<file path="config.mk">
export PLATFORM = asap7
export DESIGN_NAME = shift_rx_4bit
export DESIGN_NICKNAME = d
export VERILOG_FILES = /design/src/rtl/shift_rx_4bit.sv
export SDC_FILE = /design/constraint.sdc
export NUM_CORES = 1
export LEC_CHECK = 0
export BUFFER_PORTS_ARGS = -buffer_cell BUFx3_ASAP7_75t_R
export CAP_MARGIN = 10
export CORE_MARGIN = 0.5
export CORE_UTILIZATION = 53
export CORNER = TC
export DETAILED_ROUTE_END_ITERATION = 8
export PLACE_DENSITY = 0.75
export SYNTH_ARGS = -nofsm -noshare
export SYNTH_HDL_FRONTEND = slang
export SYNTH_SLANG_ARGS = --single-unit
export TNS_END_PERCENT = 30
</file>
<file path="constraint.sdc">
# times in ps, capacitances in fF
create_clock -name clk -period 250 [get_ports clk]
set_clock_uncertainty 20 [all_clocks]
set_input_delay 12.5 -clock clk [delete_from_list [all_inputs] [get_ports clk]]
set_output_delay 12.5 -clock clk [all_outputs]
set_load 5 [all_outputs]
</file>
<file path="src/rtl/shift_rx_4bit.sv">
`default_nettype none
// ============================================================================
//  Module      : shift_rx_4bit
//  Description : Serial receiver for 4-bit frames. Each frame is a start bit
//                (1), four data bits LSB first, an optional even-parity bit
//                and a stop bit (0). Accepted words are registered on Q with
//                valid/rd handshaking, a sticky overrun flag and a
//                one-cycle frame_err pulse for rejected frames.
//  Revision    : 1.0  initial release
// ============================================================================
module shift_rx_4bit #(
    parameter int unsigned PARITY_EN = 0
) (
    input  logic       clk,
    input  logic       reset,
    input  logic       si,
    input  logic       en,
    input  logic       rd,
    output logic [3:0] Q,
    output logic       valid,
    output logic       frame_err,
    output logic       overrun,
    output logic       busy
);

    localparam logic [1:0] c_IDLE   = 2'd0;
    localparam logic [1:0] c_DATA   = 2'd1;
    localparam logic [1:0] c_PARITY = 2'd2;
    localparam logic [1:0] c_STOP   = 2'd3;

    logic [1:0] r_state;
    logic [1:0] w_state_nxt;
    logic [1:0] r_cnt;
    logic [3:0] r_shift;
    logic       r_parity_bad;
    logic [3:0] r_q;
    logic       r_valid;
    logic       r_frame_err;
    logic       r_overrun;

    logic       w_parity_mismatch;
    logic       w_stop_sample;
    logic       w_accept;
    logic       w_reject;

    // Parity comparison only exists when the parity bit is part of the frame.
    generate
        if (PARITY_EN != 0) begin : g_parity_on
            assign w_parity_mismatch = (^r_shift) ^ si;
        end else begin : g_parity_off
            assign w_parity_mismatch = 1'b0;
        end
    endgenerate

    // The stop bit is sampled on the enabled edge while in STOP; the frame is
    // accepted only if the stop bit is 0 and no parity error was recorded.
    assign w_stop_sample = en && (r_state == c_STOP);
    assign w_accept      = w_stop_sample && !si && !r_parity_bad;
    assign w_reject      = w_stop_sample && (si || r_parity_bad);

    // Next-state decode; disabled cycles hold the state. Leaving STOP always
    // lands in IDLE, so a start bit on that same edge is never seen.
    always_comb begin
        w_state_nxt = r_state;
        if (en) begin
            case (r_state)
                c_IDLE:   if (si) w_state_nxt = c_DATA;
                c_DATA:   if (r_cnt == 2'd3) w_state_nxt = (PARITY_EN != 0) ? c_PARITY : c_STOP;
                c_PARITY: w_state_nxt = c_STOP;
                c_STOP:   w_state_nxt = c_IDLE;
                default:  w_state_nxt = c_IDLE;
            endcase
        end
    end

    // Frame sequencing: state, bit counter, shift register and parity flag.
    always_ff @(posedge clk) begin
        if (reset) begin
            r_state      <= c_IDLE;
            r_cnt        <= 2'd0;
            r_shift      <= 4'd0;
            r_parity_bad <= 1'b0;
        end else begin
            r_state <= w_state_nxt;
            if (en) begin
                case (r_state)
                    c_IDLE: begin
                        if (si) r_cnt <= 2'd0;
                    end
                    c_DATA: begin
                        // New bit enters at the MSB so the first bit ends in bit 0.
                        r_shift <= {si, r_shift[3:1]};
                        r_cnt   <= r_cnt + 2'd1;
                    end
                    c_PARITY: begin
                        r_parity_bad <= w_parity_mismatch;
                    end
                    c_STOP: begin
                        r_parity_bad <= 1'b0;
                    end
                    default: begin
                        r_parity_bad <= 1'b0;
                    end
                endcase
            end
        end
    end

    // Output word, valid/rd handshake, sticky overrun and frame error pulse.
    always_ff @(posedge clk) begin
        if (reset) begin
            r_q         <= 4'd0;
            r_valid     <= 1'b0;
            r_frame_err <= 1'b0;
            r_overrun   <= 1'b0;
        end else begin
            r_frame_err <= w_reject;
            if (w_accept) begin
                r_q     <= r_shift;
                r_valid <= 1'b1;
                // Overwriting an unread word is an overrun unless it is read
                // on this very edge.
                if (r_valid && !rd) r_overrun <= 1'b1;
            end else if (rd && r_valid) begin
                r_valid <= 1'b0;
            end
        end
    end

    assign Q         = r_q;
    assign valid     = r_valid;
    assign frame_err = r_frame_err;
    assign overrun   = r_overrun;
    assign busy      = (r_state != c_IDLE);

endmodule
`default_nettype wire

</file>
==> impl_metrics.tcl <==
set metrics [dict create \
    tightest_slew_ps 78.21 \
    vias_per_cell 5.457 \
    synth_seq_cells 15 \
    drtIter0Drc 21 \
    ant_nets 0 \
    cts_setup_buffers 0 \
    syn_inst 73 \
    timing.rr.start "r_state[1]$_SDFFE_PP0P_" \
    max_freq_mhz 4204 \
    mostFrequentLayoutCell "INVx1" \
    worstHoldPathType "in -> reg" \
    wl_per_cell_um 1.202 \
    slowest_stage "OR4x1" \
    rr_endpoint "overrun$_SDFFE_PP0P_" \
    min_period_ps 237.9 \
    grt_max_degree 13 \
    core-area_um2 16.62 \
    r2r_cells 4 \
    setup_violations 0 \
    p_leak_nw 11.52 \
    hold_violations 0 \
    crit_fanout 10 \
    cts.sinks 15 \
    p_switching_mw 0.03112 \
    die_area_um2 26.85 \
    h-tree-depth 1 \
    yosys.area.top_type_share 0.4717 \
    routed_wl_um 155 \
    arrival_ps 253 \
    cp-end-kind "flip-flop" \
    hold_path_end "overrun$_SDFFE_PP0P_" \
    clockBufferDepth 2 \
    synth.avg_cell_area_um2 0.1270 \
    synthTopCellsByArea "DFFHQNx1 (47%), OA211x2 (13%), INVx1 (8.0%), NAND2x1 (5.7%), OR3x1 (5.7%)" \
    drive_above_1_share 0.4343 \
    first_global_vias 677 \
    yosysTopAreaCell "DFFHQNx1" \
    ys_types 17 \
    hp-start "rd" \
    pwr-share-seq 0.579 \
    grt_overflow 0 \
    cts_tree "built" \
    slew_violations 0 \
    power_density_nw_per_um2 10460 \
    p_int_mw 0.09624 \
    row_count 15 \
    fin_tns_setup_ps 0 \
    first_pass_iters 3 \
    p_sw_frac 0.2443 \
    start_util 0.5579 \
    syn-num-nets 78 \
    pwr-share-clk 0.303 \
    hold_depth 5 \
    status "complete, no violations" \
    ir_worst_vdd_uv 2489 \
    num_vias 704 \
    insertion_delay_ps 43 \
    die_w_um 5.182 \
    hold_ws_ps 3.559 \
    yosysWarningCount 1 \
    drc 0 \
    startpoint_type "flip-flop" \
    die_h_um 5.182 \
    clkTransAtPathRegs_ps 27 \
    gp_congestion 0.4877 \
    cp_top_family "simple AND/OR/NAND/NOR gates" \
    rsz0062_at_grt "no" \
    layout_common_cells "INVx1 (17), DFFHQNx1 (15), BUFx2 (15), BUFx3 (14), OA211x2 (10)" \
    root_buffer "BUFx2" \
    slew_headroom 0.7556 \
    syn_area_um2 9.273 \
    max_stage_delay_ps 70 \
    grt_pass1_wl_um 257 \
    drv_cap 0 \
    cp_cell_sequence "OR4x1 -> OR3x1 -> AOI21x1 -> BUFx2" \
    cp_data_required_time_ps 265 \
    area_delta_synth_final_pct 31.29 \
    grt_util_all_layers 0.07533 \
    pwr-share-comb 0.118 \
    path_buf_inv 1 \
    rrSetupSlack_ps 12 \
    worstSetupPathType "reg -> reg" \
    synth-seq-area-share 0.4717 \
    io_pins 13 \
    cts_buffers 3 \
    hpwl_um 102.1 \
    port_buffers 12 \
    period_share 0.9515 \
    n_antenna_cell 0 \
    nNetsFinal 105 \
]
power by group through the flow:
stage          sequential, mW  clock, mW  combinational [mW]
6_report               0.0737     0.0386              0.0150
5_1_grt                0.0738     0.0410              0.0156
4_1_cts                0.0738     0.0386              0.0149
3_5_place_dp           0.0768          0              0.0127
3_3_place_gp           0.0768          0              0.0127
2_1_floorplan          0.0769          0             0.00865
synth_stat cells:
cell type,count
OR4x1,2
OAI21x1,1
NOR2x1,2
NAND2x1,6
INVx3,1
AO33x2,1
OA21x2,2
BUFx2,2
OR3x1,6
AOI21x1,2
AO21x1,3
AND5x1,1
INVx1,17
OA211x2,10
OR5x1,1
BUFx6f,1
DFFHQNx1,15
state kept, by name (all words and copies together), names as in the netlist:
name and cells:
overrun 1, frame_err 1, r_cnt 2, r_shift 4
valid 1, r_state 2, Q 4
area by class of cell:
class                      instances  area (µm²)
fill                              84       4.447
sequential                        15       4.374
multi-input combinational         37       3.791
timing repair buffer              25       2.027
tap                               30      0.8748
inverter                          18      0.8165
clock buffer                       4      0.2916
per-stage QoR:
step / cells / utilization / setup slack, ps / area [µm²] / power [mW]
3_5_place_dp: 114 / 0.6667 / 29.65 / 11.08 / 0.08952
6_report: 129 / 0.7325 / 12.14 / 12.17 / 0.1274
3_3_place_gp: 114 / 0.6667 / 30.36 / 11.08 / 0.08945
4_1_cts: 129 / 0.7325 / 15.01 / 12.17 / 0.1273
5_1_grt: 129 / 0.7325 / 7.588 / 12.17 / 0.1304
2_1_floorplan: 73 / - / 31.59 / 9.273 / 0.08550
repair_timing:
| item | 4_1_cts | 5_1_grt |
|---|---|---|
| hold endpoints to repair | 6 | 0 |
| hold buffers | 11 | 0 |
| resized for setup | 0 | 0 |
cells by family (layout without fill, tap and decap cells):
logic type,Yosys count,count (layout),share of synthesized area
DFF,15,15,0.4717
AOI/OAI and AO/OA,19,19,0.2296
and+or+nand+nor,18,18,0.1792
buffers and inverters,21,47,0.1195
how the worst max path moves through the flow:
stage                            start                   end  slack (ps)  cells past startpoint
5_1_grt        r_state[1]$_SDFFE_PP0P_  overrun$_SDFFE_PP0P_           8                      4
2_1_floorplan  r_state[1]$_SDFFE_PP0P_  overrun$_SDFFE_PP0P_          32                      4
3_5_place_dp   r_state[1]$_SDFFE_PP0P_  overrun$_SDFFE_PP0P_          30                      3
6_report       r_state[1]$_SDFFE_PP0P_  overrun$_SDFFE_PP0P_          12                      4
3_3_place_gp   r_state[1]$_SDFFE_PP0P_  overrun$_SDFFE_PP0P_          30                      3
4_1_cts        r_state[1]$_SDFFE_PP0P_  overrun$_SDFFE_PP0P_          15                      4
routing by layer:
metal / GRT usage / vias to the layer above / routed length, µm
M1: - / 297 / -
M2: 0.1601 / 361 / 62
M3: 0.1430 / 34 / 74
M4: 0.02690 / 12 / 12
M5: 0.04105 / 0 / 6
M6: 0 / 0 / 0
M7: 0 / - / 0
worst register-to-register path, delay by kind of cell (launching register included):
family,cells,stage delay (ps)
DFF,1,66
buffers and inverters,1,19
and+or+nand+nor,2,112
AOI/OAI and AO/OA,1,13
Note: power is estimated with default switching activity, not from simulation.
